$ cat config.mk
export PLATFORM = ihp-sg13g2
export DESIGN_NAME = somador_nbits_serial_flat
export DESIGN_NICKNAME = d
export VERILOG_FILES = /design/src/rtl/somador_nbits_serial_if.sv /design/src/rtl/somador_nbits_serial.sv /design/src/flat_wrapper.sv
export SDC_FILE = /design/constraint.sdc
export NUM_CORES = 1
export LEC_CHECK = 0
export ABC_AREA = 1
export BUFFER_PORTS_ARGS = -buffer_cell sg13g2_buf_4
export CAP_MARGIN = 20
export CORE_ASPECT_RATIO = 2
export CORE_MARGIN = 20
export CORE_UTILIZATION = 40
export DETAILED_ROUTE_END_ITERATION = 12
export GPL_TIMING_DRIVEN = 0
export PLACE_DENSITY_LB_ADDON = 0.08
export SLEW_MARGIN = 0
export SYNTH_ARGS = -nofsm -noshare
export SYNTH_HDL_FRONTEND = slang
export SYNTH_SLANG_ARGS = --single-unit
export TNS_END_PERCENT = 5
$ cat constraint.sdc
create_clock -name clk -period 1.02 [get_ports clk]
set_input_delay 0.051 -clock clk [delete_from_list [all_inputs] [get_ports clk]]
set_output_delay 0.051 -clock clk [all_outputs]
set_load 0.02 [all_outputs]
$ cat src/rtl/somador_nbits_serial_if.sv
// Dual-rail operand/result bundle and 4-phase handshake for somador_nbits_serial.
// master = upstream/downstream environment, slave = the adder.
interface somador_nbits_serial_if #(
   parameter int unsigned N = 8
);
   logic [2*N-1:0] a;
   logic [2*N-1:0] b;
   logic [1:0]     cin;
   logic           ki;
   logic           ko;
   logic [2*N-1:0] soma;
   logic [1:0]     cout;
   logic           ocupado;
   logic           erro;

   modport master (
      output a, b, cin, ki,
      input  ko, soma, cout, ocupado, erro
   );

   modport slave (
      input  a, b, cin, ki,
      output ko, soma, cout, ocupado, erro
   );
endinterface

$ cat src/rtl/somador_nbits_serial.sv
// Digit-serial dual-rail adder: (A + B + cin) mod 2^N, D bits per clock,
// wrapped in a 4-phase DATA/NULL handshake with registered outputs.
module somador_nbits_serial #(
   parameter int unsigned N = 8,
   parameter int unsigned D = 2
) (
   input logic                   clk,
   input logic                   rst,
   somador_nbits_serial_if.slave bus
);
   localparam int unsigned NDIG = N / D;
   localparam int unsigned CW   = (NDIG > 1) ? $clog2(NDIG) : 1;
   localparam logic [CW-1:0] ULT = CW'(NDIG - 1);

   typedef enum logic [1:0] {ESPERA, CALC, SAIDA, LIMPA} estado_t;

   estado_t        estado_q, estado_d;
   logic [N-1:0]   a_q, a_d, b_q, b_d, sum_q, sum_d;
   logic           carry_q, carry_d;
   logic [CW-1:0]  cnt_q, cnt_d;
   logic [2*N-1:0] soma_q, soma_d;
   logic [1:0]     cout_q, cout_d;
   logic           ko_q, ko_d, ocupado_q, ocupado_d, erro_q, erro_d;

   logic [N-1:0]   a_ok, b_ok, a_il, b_il, a_bits, b_bits;
   logic           dados_ok, nulo_ok, ilegal;
   logic [D:0]     parcial;
   logic [N-1:0]   sum_prox;
   logic [2*N-1:0] soma_enc;

   for (genvar i = 0; i < N; i++) begin : g_par
      assign a_ok[i]   = bus.a[2*i+1] ^ bus.a[2*i];
      assign b_ok[i]   = bus.b[2*i+1] ^ bus.b[2*i];
      assign a_il[i]   = bus.a[2*i+1] & bus.a[2*i];
      assign b_il[i]   = bus.b[2*i+1] & bus.b[2*i];
      assign a_bits[i] = bus.a[2*i+1];
      assign b_bits[i] = bus.b[2*i+1];
      assign soma_enc[2*i+1] = sum_prox[i];
      assign soma_enc[2*i]   = ~sum_prox[i];
   end

   assign dados_ok = (&a_ok) & (&b_ok) & (bus.cin[1] ^ bus.cin[0]);
   assign nulo_ok  = ~(|bus.a) & ~(|bus.b) & ~(|bus.cin);
   assign ilegal   = (|a_il) | (|b_il) | (&bus.cin);

   // Operands shift right one digit per cycle, so the active digit is always
   // the low D bits; result digits enter sum from the top and land in place
   // after NDIG cycles.
   assign parcial  = {1'b0, a_q[D-1:0]} + {1'b0, b_q[D-1:0]} + {{D{1'b0}}, carry_q};
   assign sum_prox = (sum_q >> D) | (N'(parcial[D-1:0]) << (N - D));

   always_comb begin
      estado_d = estado_q;
      a_d      = a_q;
      b_d      = b_q;
      sum_d    = sum_q;
      carry_d  = carry_q;
      cnt_d    = cnt_q;
      soma_d   = soma_q;
      cout_d   = cout_q;
      erro_d   = erro_q | ilegal;
      case (estado_q)
         ESPERA: begin
            if (dados_ok) begin
               a_d      = a_bits;
               b_d      = b_bits;
               carry_d  = bus.cin[1];
               sum_d    = '0;
               cnt_d    = '0;
               estado_d = CALC;
            end
         end
         CALC: begin
            a_d     = a_q >> D;
            b_d     = b_q >> D;
            carry_d = parcial[D];
            sum_d   = sum_prox;
            cnt_d   = cnt_q + CW'(1);
            if (cnt_q == ULT) begin
               cnt_d    = '0;
               soma_d   = soma_enc;
               cout_d   = {parcial[D], ~parcial[D]};
               estado_d = SAIDA;
            end
         end
         SAIDA: begin
            if (!bus.ki) begin
               soma_d   = '0;
               cout_d   = '0;
               estado_d = LIMPA;
            end
         end
         LIMPA: begin
            if (nulo_ok && bus.ki) estado_d = ESPERA;
         end
         default: estado_d = ESPERA;
      endcase
      ko_d      = (estado_d == ESPERA);
      ocupado_d = (estado_d != ESPERA);
   end

   always_ff @(posedge clk or posedge rst) begin
      if (rst) begin
         estado_q  <= ESPERA;
         a_q       <= '0;
         b_q       <= '0;
         sum_q     <= '0;
         carry_q   <= 1'b0;
         cnt_q     <= '0;
         soma_q    <= '0;
         cout_q    <= '0;
         ko_q      <= 1'b1;
         ocupado_q <= 1'b0;
         erro_q    <= 1'b0;
      end else begin
         estado_q  <= estado_d;
         a_q       <= a_d;
         b_q       <= b_d;
         sum_q     <= sum_d;
         carry_q   <= carry_d;
         cnt_q     <= cnt_d;
         soma_q    <= soma_d;
         cout_q    <= cout_d;
         ko_q      <= ko_d;
         ocupado_q <= ocupado_d;
         erro_q    <= erro_d;
      end
   end

   assign bus.ko      = ko_q;
   assign bus.soma    = soma_q;
   assign bus.cout    = cout_q;
   assign bus.ocupado = ocupado_q;
   assign bus.erro    = erro_q;
endmodule

$ cat src/flat_wrapper.sv
// flat-port wrapper written by rule: the top's interface ports become plain ports
module somador_nbits_serial_flat 
#(
   parameter int unsigned N = 8,
   parameter int unsigned D = 2
)
  (clk, rst, bus_a, bus_b, bus_cin, bus_ki, bus_ko, bus_soma, bus_cout, bus_ocupado, bus_erro);
  somador_nbits_serial_if #(.N(N)) bus_i ();
  input logic clk;
  input logic rst;
  input wire logic [$bits(bus_i.a)-1:0] bus_a;
  input wire logic [$bits(bus_i.b)-1:0] bus_b;
  input wire logic [$bits(bus_i.cin)-1:0] bus_cin;
  input wire logic [$bits(bus_i.ki)-1:0] bus_ki;
  output wire logic [$bits(bus_i.ko)-1:0] bus_ko;
  output wire logic [$bits(bus_i.soma)-1:0] bus_soma;
  output wire logic [$bits(bus_i.cout)-1:0] bus_cout;
  output wire logic [$bits(bus_i.ocupado)-1:0] bus_ocupado;
  output wire logic [$bits(bus_i.erro)-1:0] bus_erro;
  assign bus_i.a = bus_a;
  assign bus_i.b = bus_b;
  assign bus_i.cin = bus_cin;
  assign bus_i.ki = bus_ki;
  assign bus_ko = bus_i.ko;
  assign bus_soma = bus_i.soma;
  assign bus_cout = bus_i.cout;
  assign bus_ocupado = bus_i.ocupado;
  assign bus_erro = bus_i.erro;
  somador_nbits_serial #(.N(N), .D(D)) u_core (.clk(clk), .rst(rst), .bus(bus_i));
endmodule
After elaboration in Yosys (flattened, before gate mapping)
Index checks and enable logic that the tools add are counted.
{"block": "totals", "reg_bits": 50, "in_bits": 37}
{"block": "classes", "n_reduce_logical": 16, "n_eq_ne": 7, "mux": 22, "n_bitwise": 53, "add_sub_neg": 3}
{"op": "8-bit case mux with 2 select lines", "count": 3}
{"op": "16-bit two-way mux", "count": 2}
{"op": "16-bit case mux with 2 select lines", "count": 1}
{"op": "16-bit OR reduction", "count": 2}
{"op": "8-bit two-way mux", "count": 3}
{"op": "1-bit AND", "count": 20}
{"op": "1-bit bitwise XOR", "count": 17}
{"op": "2-bit two-way mux", "count": 8}
{"op": "8-bit AND reduction", "count": 2}
{"op": "8-bit OR reduction", "count": 2}
{"op": "1-bit NOT", "count": 12}
{"op": "6-bit by 8-bit bitwise OR with 8-bit output", "count": 1}
{"op": "2-bit case mux with 2 select lines", "count": 2}
{"op": "2-bit case mux with 4 select lines", "count": 1}
{"op": "2-bit == test (second input constant)", "count": 3}
{"op": "2-bit nonzero test", "count": 3}
{"op": "2-bit logical NOT", "count": 2}
{"op": "2-bit by 1-bit != test with 1-bit output (second input constant)", "count": 2}
{"op": "2-bit AND reduction", "count": 2}
{"op": "2-bit by 2-bit adder with 3-bit output", "count": 1}
{"op": "3-bit by 1-bit adder with 3-bit output", "count": 1}
{"op": "1-bit bitwise OR", "count": 3}
{"op": "3-bit AND reduction", "count": 1}
{"op": "2-bit by 1-bit adder with 2-bit output (second input constant)", "count": 1}
{"op": "other kinds (6)", "count": 6}

Longest topological paths before layout
Gate-level depths: netlist (run 1).
{"block": "depth", "word_depth": 8, "mapped_depth": 11}

Worst setup path after synthesis (run 1)
Ideal clock, no wire load.
{"block": "synth_timing", "path_type": "register to register", "from": "register u_core.estado_q[1]", "to": "register u_core.b_q[1]", "t_arrival_ns": 0.821, "synth_period_minus_slack_ns": 0.944, "setup_slack_ns": 0.076, "n_path_buf": 2, "path_stages_with_launch": 11, "cell_sequence": "dfrbpq_1 -> nor2_1 -> nand2_1 -> nor2_1 -> nand2_1 -> nor2_2 -> nand2_2 -> nand2_2 -> buf_8 -> buf_8 -> a21oi_1"}
{"block": "synth_between", "elab_chain_cells": 3, "elab_cells_between_ends": 6, "cone_classes": "eq/ne (2); mux (1); reduce/logical (3)"}
{"element": "start: declaration", "line_no": "somador_nbits_serial.sv:17", "rtl": "estado_t estado_q, estado_d;"}
{"element": "start signal: assignment", "line_no": "somador_nbits_serial.sv:116", "rtl": "estado_q <= estado_d;"}
{"element": "2-bit logical NOT or 2-bit by 1-bit == test with 1-bit output (tied branches)", "line_no": "somador_nbits_serial.sv:62", "rtl": "case (estado_q)"}
{"element": "2-bit by 1-bit != test with 1-bit output (no source line) or 2-bit nonzero test (tied branches)"}
{"element": "2-bit AND reduction (no source line)"}
{"element": "end signal: assignment", "line_no": "somador_nbits_serial.sv:106", "rtl": "b_q <= '0;"}
{"element": "end signal: assignment", "line_no": "somador_nbits_serial.sv:118", "rtl": "b_q <= b_d;"}
{"element": "end: declaration", "line_no": "somador_nbits_serial.sv:18", "rtl": "logic [N-1:0] a_q, a_d, b_q, b_d, sum_q, sum_d;"}
Several ways; a longest one is shown, not always the timed one.
A chain may end at the register's enable or synchronous reset.

Worst setup path after layout (run 1)
{"block": "layout_timing", "from": "register u_core.estado_q[1]", "to": "register u_core.sum_q[4]"}
{"block": "layout_between", "elab_chain_cells": 3, "elab_cells_between_ends": 6, "cone_classes": "eq/ne (2); mux (1); reduce/logical (3)"}
{"element": "2-bit logical NOT or 2-bit by 1-bit == test with 1-bit output (tied branches)", "line_no": "somador_nbits_serial.sv:62"}
{"element": "2-bit by 1-bit != test with 1-bit output (no source line) or 2-bit nonzero test (tied branches)"}
{"element": "2-bit AND reduction (no source line)"}
{"element": "end signal: assignment", "line_no": "somador_nbits_serial.sv:119", "rtl": "sum_q <= sum_d;"}
{"element": "end: declaration", "line_no": "somador_nbits_serial.sv:18"}
Several ways; a longest one is shown, not always the timed one.

==> results of run 1 <==
-- cells in the mapped netlist --
cell       n
nand2b_1   3
nand4_1    6
xor2_1     2
buf_1      4
buf_2      1
nor2b_1    4
nand2_1   60
dfrbpq_1  48
and2_1     1
or2_1      2
nor3_1     3
buf_8      3
nand2_2    3
inv_1     36
nor2_1    39
nand3_1   18
inv_2      3
a21oi_1   26
nor2_2     4
buf_4      3
o21ai_1   44
-- state kept, by name, indices dropped and copies added, names as in the netlist --
name / flops
u_core.carry_q: 1
u_core.cnt_q: 2
u_core.bus.ocupado: 1
u_core.bus.ko: 1
u_core.bus.soma: 16
u_core.bus.erro: 1
u_core.a_q: 8
u_core.sum_q: 6
u_core.bus.cout: 2
u_core.estado_q: 2
u_core.b_q: 8
-- layer usage --
metal,part of all wire (%),GRT usage [%],up-vias
Metal1,-,-,1253
Metal2,56,21.2,1064
Metal3,36,8.95,76
Metal4,8.3,1.32,0
Metal5,0,0,-
-- power breakdown --
part	internal (mW)	switching [mW]
clock	0.648	0.453
sequential	2.48	0.0172
combinational	0.169	0.211
-- worst max-delay path: cells and delay by family, from the launching register on --
kind	cells	cell delay, ps
AOI/OAI and AO/OA	1	50
and+or+nand+nor	7	450
DFF	1	200
buffers and inverters	4	290
-- per-stage QoR --
stage               cells  setup TNS (ps)  hold WS, ps
floorplan             313               0          159
global placement      370           -8400          237
detailed placement    392          -22220          242
CTS                   409           -2320         54.6
global route          409           -4840         52.4
finish                409           -1620         59.3
-- cell type report --
type                    instances  area (um2)  share of cell area [%]
repair buffers                 87        1280                    21.0
clock buffers                   9         212                    3.47
multi-input cells             215        1840                    30.0
plain buffers                  11         201                    3.29
flip-flops and latches         48        2350                    38.5
inverters                      39         227                    3.71
-- logic make-up after synthesis --
kind of cell,after synthesis
flops,48
compound gates,70
xor+xnor,2
buf+inv,50
simple gates,143
-- worst min path at each step --
stage                     startpoint                         to  slack [ps]
after CTS                  bus_b[13]  u_core.b_q[6]$_DFFE_PP0P_          50
after global placement     bus_b[13]  u_core.b_q[6]$_DFFE_PP0P_         240
after global routing       bus_a[15]  u_core.a_q[7]$_DFFE_PP0P_          50
after floorplan            bus_a[13]  u_core.a_q[6]$_DFFE_PP0P_         160
final                      bus_a[15]  u_core.a_q[7]$_DFFE_PP0P_          60
after detailed placement   bus_b[13]  u_core.b_q[6]$_DFFE_PP0P_         240
-- repair_timing --
action	in CTS	in global routing
setup endpoints to repair	47	43
pin swaps	5	2
hold endpoints to repair	0	0
setup buffers	8	0
gates cloned	0	0
hold buffers	0	0
resized for setup	45	8
==> results.sh, run 1 <==
export IMPL_status="complete, but fails checks"
export IMPL_violations="setup timing"
export IMPL_wl_um=11100
export IMPL_worst_slew_pin_slew_ps=257
export IMPL_synth_comb_area_leader="simple AND/OR/NAND/NOR gates"
export IMPL_min_path_type="input pin to register"
export IMPL_areaGrowthSynthToFinish_pct=35.0
export IMPL_stdcell_area_mm2=0.00611
export IMPL_pin_count=58
export IMPL_post_route_util_pct=55.4
export IMPL_power_mw=3.98
export IMPL_path_cells="nor2_2 -> nand2_2 -> nor2_2 -> nand2_2 -> nor2_2 -> nand2_2 -> nand2_2 -> buf_8 -> buf_16 -> buf_16 -> buf_16 -> o21ai_1"
export IMPL_gp_congestion=0.532
export IMPL_grt_use_total_pct=7.37
export IMPL_n_antenna_cell=0
export IMPL_wl_per_cell_um=27.0
export IMPL_metal3_length_um=3970
export IMPL_muxShareOfSynthArea_pct=0
export IMPL_critical_path_endpoint="u_core.sum_q[4]$_DFFE_PP0P_"
export IMPL_io_buffers=57
export IMPL_final_nets=448
export IMPL_ant_nets=0
export IMPL_fill_cells=676
export IMPL_synth_xor_xnor_area_share_pct=0.641
export IMPL_drt_initial_drc_count=102
export IMPL_max_freq_mhz=901
export IMPL_rows=39
export IMPL_wl_metal2_um=6170
export IMPL_start_kind="register"
export IMPL_p_leak_nw=344
export IMPL_relSlewSlack_pct=89.8
export IMPL_synth_seq_cells=48
export IMPL_crit_arrival_ps=1170
export IMPL_cp_required_ps=1080
export IMPL_period_share_pct=109
export IMPL_r2r_end="u_core.sum_q[4]$_DFFE_PP0P_"
export IMPL_ys_seq_area_share_pct=51.9
export IMPL_cts_tree="done"
export IMPL_synth_simple_area_share_pct=25.2
export IMPL_drv_cap=0
export IMPL_synth_compound_area_share_pct=14.0
export IMPL_critical_path_startpoint="u_core.estado_q[1]$_DFF_PP0_"
export IMPL_r2r_cells=12
export IMPL_endpoint_kind="register"
export IMPL_clock_sinks=48
export IMPL_antenna_found_initial=0
export IMPL_yosysTopAreaCell="dfrbpq_1"
export IMPL_peakVddDrop_mv=7.86
export IMPL_ctsHtreeMaxLevel=3
export IMPL_r2r_start="u_core.estado_q[1]$_DFF_PP0_"
export IMPL_period_minus_slack_ps=1110
export IMPL_die_w_um=115
export IMPL_synth_area_mm2=0.00453
export IMPL_synth_avg_cell_area_um2=14.5
export IMPL_path_common_cell="nand2_2"
export IMPL_clk_latency_ps=180
export IMPL_hold_viol_final=0
export IMPL_dp_slack_ps=-691
export IMPL_synthCells=313
export IMPL_drc=0
export IMPL_slew_violations=0
export IMPL_cts_buffers=9
export IMPL_r2r_slack_ps=-90
export IMPL_die_h_um=190
export IMPL_synth_top_area_share_pct=51.9
export IMPL_synthesis_nets=350
export IMPL_clk_pin_slew_ps=30
export IMPL_crit_type="register to register"
export IMPL_taps=0
export IMPL_ys_warn_count=1
export IMPL_slowest_stage="dfrbpq_2"
export IMPL_core_mm2=0.0110
export IMPL_final_cell_mix="buf_4 (64), nand2_1 (55), dfrbpq_1 (47)"
export IMPL_rsz0062_at_grt="true"
export IMPL_route_metal4_wl_um=918
export IMPL_slowest_delay_ps=200
export IMPL_path_max_fanout=8
export IMPL_drv_fanout=0
export IMPL_clockRootBuffer="buf_8"
export IMPL_yosys_cell_types_count=21
export IMPL_grt_pass1_wl_um=17000
export IMPL_dr_total_vias=2393
export IMPL_drive_above_1_share_pct=26.7
export IMPL_routed_via_density=5.85
export IMPL_whs_path_depth=3
export IMPL_start_util_pct=41.0
export IMPL_dp_hpwl_um=9140
export IMPL_place_area_mm2=0.00552
export IMPL_finalWorstSetupSlack_ps=-90.2
export IMPL_finalSetupViolCount=23
export IMPL_final_common_cell="buf_4"
export IMPL_overflow=0
export IMPL_clockBufferDepth=2
export IMPL_first_global_vias=2419
export IMPL_worst_clock_skew_ps=3.29
export IMPL_synthTopCellsByArea="dfrbpq_1 (52%), nand2_1 (9.6%), o21ai_1 (8.8%)"
export IMPL_power_density_mw_per_mm2=651
export IMPL_grt_max_degree=9
export IMPL_firstDrtPassIters=4
export IMPL_die_area_mm2=0.0219
Power figures use the tool's default switching activity.
==> run 2: changes to the inputs <==
- ABC_AREA: 1 -> default
- CAP_MARGIN: 20 -> 25
- SLEW_MARGIN: 0 -> default
==> run 2 against run 1 <==
Against the previous run:
- the run still ends with setup timing unresolved
- clock power barely moved
- core utilization grew 3.0 points
- worst setup slack lost 6.2 ps
- combinational power increased by 92%
- first-iteration DRC count up 27%
- sequential power is 12% higher
- flip-flop and latch count stayed put
- clock skew hardly changed
- total power increased by 16%
- hold slack worse by 6.8 ps
- highest routed layer unchanged
==> results.sh, run 2 <==
export IMPL_largest_register_ffs=16
export IMPL_slew_violations=0
export IMPL_status="complete, but fails checks"
export IMPL_min_path_type="input pin to register"
export IMPL_drv_cap=0
export IMPL_synth_top_area_share_pct=52.9
export IMPL_yosys_cell_types_count=30
export IMPL_endpoint_kind="register"
export IMPL_die_h_um=189
export IMPL_routed_via_density=6.36
export IMPL_die_area_mm2=0.0217
export IMPL_crit_type="input pin to register"
export IMPL_pin_count=58
export IMPL_max_freq_mhz=896
export IMPL_areaGrowthSynthToFinish_pct=39.5
export IMPL_wl_um=10700
export IMPL_io_buffers=57
export IMPL_period_share_pct=109
export IMPL_firstDrtPassIters=4
export IMPL_drt_initial_drc_count=130
export IMPL_min_delay_start="bus_b[13]"
export IMPL_post_route_util_pct=58.4
export IMPL_p_leak_nw=327
export IMPL_relSlewSlack_pct=90.3
export IMPL_die_w_um=115
export IMPL_taps=0
export IMPL_synth_avg_cell_area_um2=18.8
export IMPL_first_global_vias=2182
export IMPL_start_kind="input pin"
export IMPL_ant_nets=0
export IMPL_power_density_mw_per_mm2=747
export IMPL_yosysMostFrequentCell="dfrbpq_1"
export IMPL_clk_pin_slew_ps=30
export IMPL_grt_use_total_pct=7.10
export IMPL_drc=0
export IMPL_ys_seq_area_share_pct=52.9
export IMPL_synth_common_cells="dfrbpq_1 (48), mux2_1 (27), o21ai_1 (25)"
export IMPL_r2r_cells=8
export IMPL_gp_congestion=0.539
export IMPL_crit_arrival_ps=1170
export IMPL_drive_above_1_share_pct=32.6
export IMPL_wl_per_cell_um=31.5
export IMPL_grt_pass1_wl_um=15900
export IMPL_rows=38
export IMPL_synthCells=236
export IMPL_n_antenna_cell=0
export IMPL_clockBufferDepth=2
export IMPL_final_common_cell="buf_4"
export IMPL_ys_warn_count=1
export IMPL_synthTopCellsByArea="dfrbpq_1 (53%), mux2_1 (11%), o21ai_1 (5.1%)"
export IMPL_peakVddDrop_mv=3.92
export IMPL_ctsHoldBuffers=0
export IMPL_critical_path_startpoint="bus_cin[1]"
export IMPL_synthesis_nets=273
export IMPL_layout_cells_non_filler=341
export IMPL_clockRootBuffer="buf_8"
export IMPL_hold_viol_final=0
export IMPL_clk_latency_ps=170
export IMPL_finalSetupViolCount=42
export IMPL_antenna_found_initial=0
export IMPL_drv_fanout=0
export IMPL_placedCellCount=313
export IMPL_worst_slew_pin_slew_ps=243
export IMPL_clock_sinks=48
export IMPL_synth_seq_cells=48
export IMPL_setup_tns_final_ps=-2630
export IMPL_cp_required_ps=1070
export IMPL_fill_cells=583
export IMPL_dr_total_vias=2169
export IMPL_overflow=0
export IMPL_grt_max_degree=9
export IMPL_dp_slack_ps=-775
export IMPL_synth_area_mm2=0.00444
export IMPL_whs_path_depth=3
export IMPL_rsz0062_at_grt="true"
export IMPL_final_nets=380
export IMPL_worst_clock_skew_ps=3.40
export IMPL_violations="setup timing"
export IMPL_power_mw=4.63
export IMPL_cts_tree="done"
export IMPL_final_cell_mix="buf_4 (54), dfrbpq_1 (46), buf_1 (27), mux2_1 (27), o21ai_1 (25)"
export IMPL_start_util_pct=41.8
export IMPL_finalWorstSetupSlack_ps=-96.4
export IMPL_r2r_start="u_core.estado_q[0]$_DFF_PP0_"
export IMPL_ys_flop_type="dfrbpq_1"
export IMPL_yosysTopAreaCell="dfrbpq_1"
export IMPL_path_max_fanout=8
export IMPL_core_mm2=0.0106
export IMPL_dp_hpwl_um=8660
export IMPL_ctsHtreeMaxLevel=3
export IMPL_cts_buffers=9
export IMPL_period_minus_slack_ps=1120
-- run 2: per-layer routing --
| metal | vias up | routed length (um) | global-route usage [%] |
|---|---|---|---|
| Metal1 | 1097 | - | - |
| Metal2 | 993 | 5840 | 19.4 |
| Metal3 | 79 | 3890 | 9.01 |
| Metal4 | 0 | 1010 | 1.14 |
| Metal5 | - | 0 | 0 |
-- run 2: logic make-up (layout without fill, tap and decap cells) --
family,after synthesis,in the layout,synth area share [%]
simple gates,90,90,19.8
flops,48,48,52.9
compound gates,41,41,8.77
mux,27,27,11.0
buf+inv,26,131,6.17
xor+xnor,4,4,1.31
-- run 2: area by class of cell --
class / count / area [um2] / share of cell area, %
plain buffers: 12 / 243 / 3.92
inverters: 13 / 72.6 / 1.17
repair buffers: 97 / 1460 / 23.5
flip-flops and latches: 48 / 2360 / 38.0
multi-input cells: 162 / 1860 / 30.0
clock buffers: 9 / 212 / 3.42
-- run 2: path summary, 6_finish.rpt --
check                                                   to  slack [ps]
max                              u_core.a_q[5]$_DFFE_PP0P_        -100
min                              u_core.b_q[6]$_DFFE_PP0P_          50
max reg2reg                u_core.bus.soma[13]$_DFFE_PP0P_         -80
min reg2reg                 u_core.bus.soma[0]$_DFFE_PP0P_         290
max in group asynchronous        u_core.b_q[0]$_DFFE_PP0P_         370
min in group asynchronous  u_core.bus.soma[13]$_DFFE_PP0P_         340
-- run 2: stage by stage --
stage               hold slack, ps  area, um2
floorplan                      154       4450
global route                  34.4       6200
global placement               232       5270
CTS                           43.4       6130
finish                        52.5       6200
detailed placement             235       5420
-- run 2: repair_timing --
action | 4_1_cts | 5_1_grt
gates resized for setup | 52 | 8
endpoints found under the hold margin | 0 | 0
pin swaps | 13 | 4
setup buffers | 21 | 3
endpoints found under the setup margin | 46 | 47
-- run 2: power breakdown --
| group | internal, mW | switching, mW |
|---|---|---|
| sequential | 2.73 | 0.0794 |
| combinational | 0.381 | 0.348 |
| clock | 0.648 | 0.445 |
| total | 3.76 | 0.872 |
-- run 2: worst max-delay path, stage by stage --
cell and delay [ps]:
buf_4 70, nor2_1 70, nor4_2 160, and3_1 140, and4_1 180, buf_8 90
buf_16 70, buf_16 70, mux2_1 150, mux2_1 110
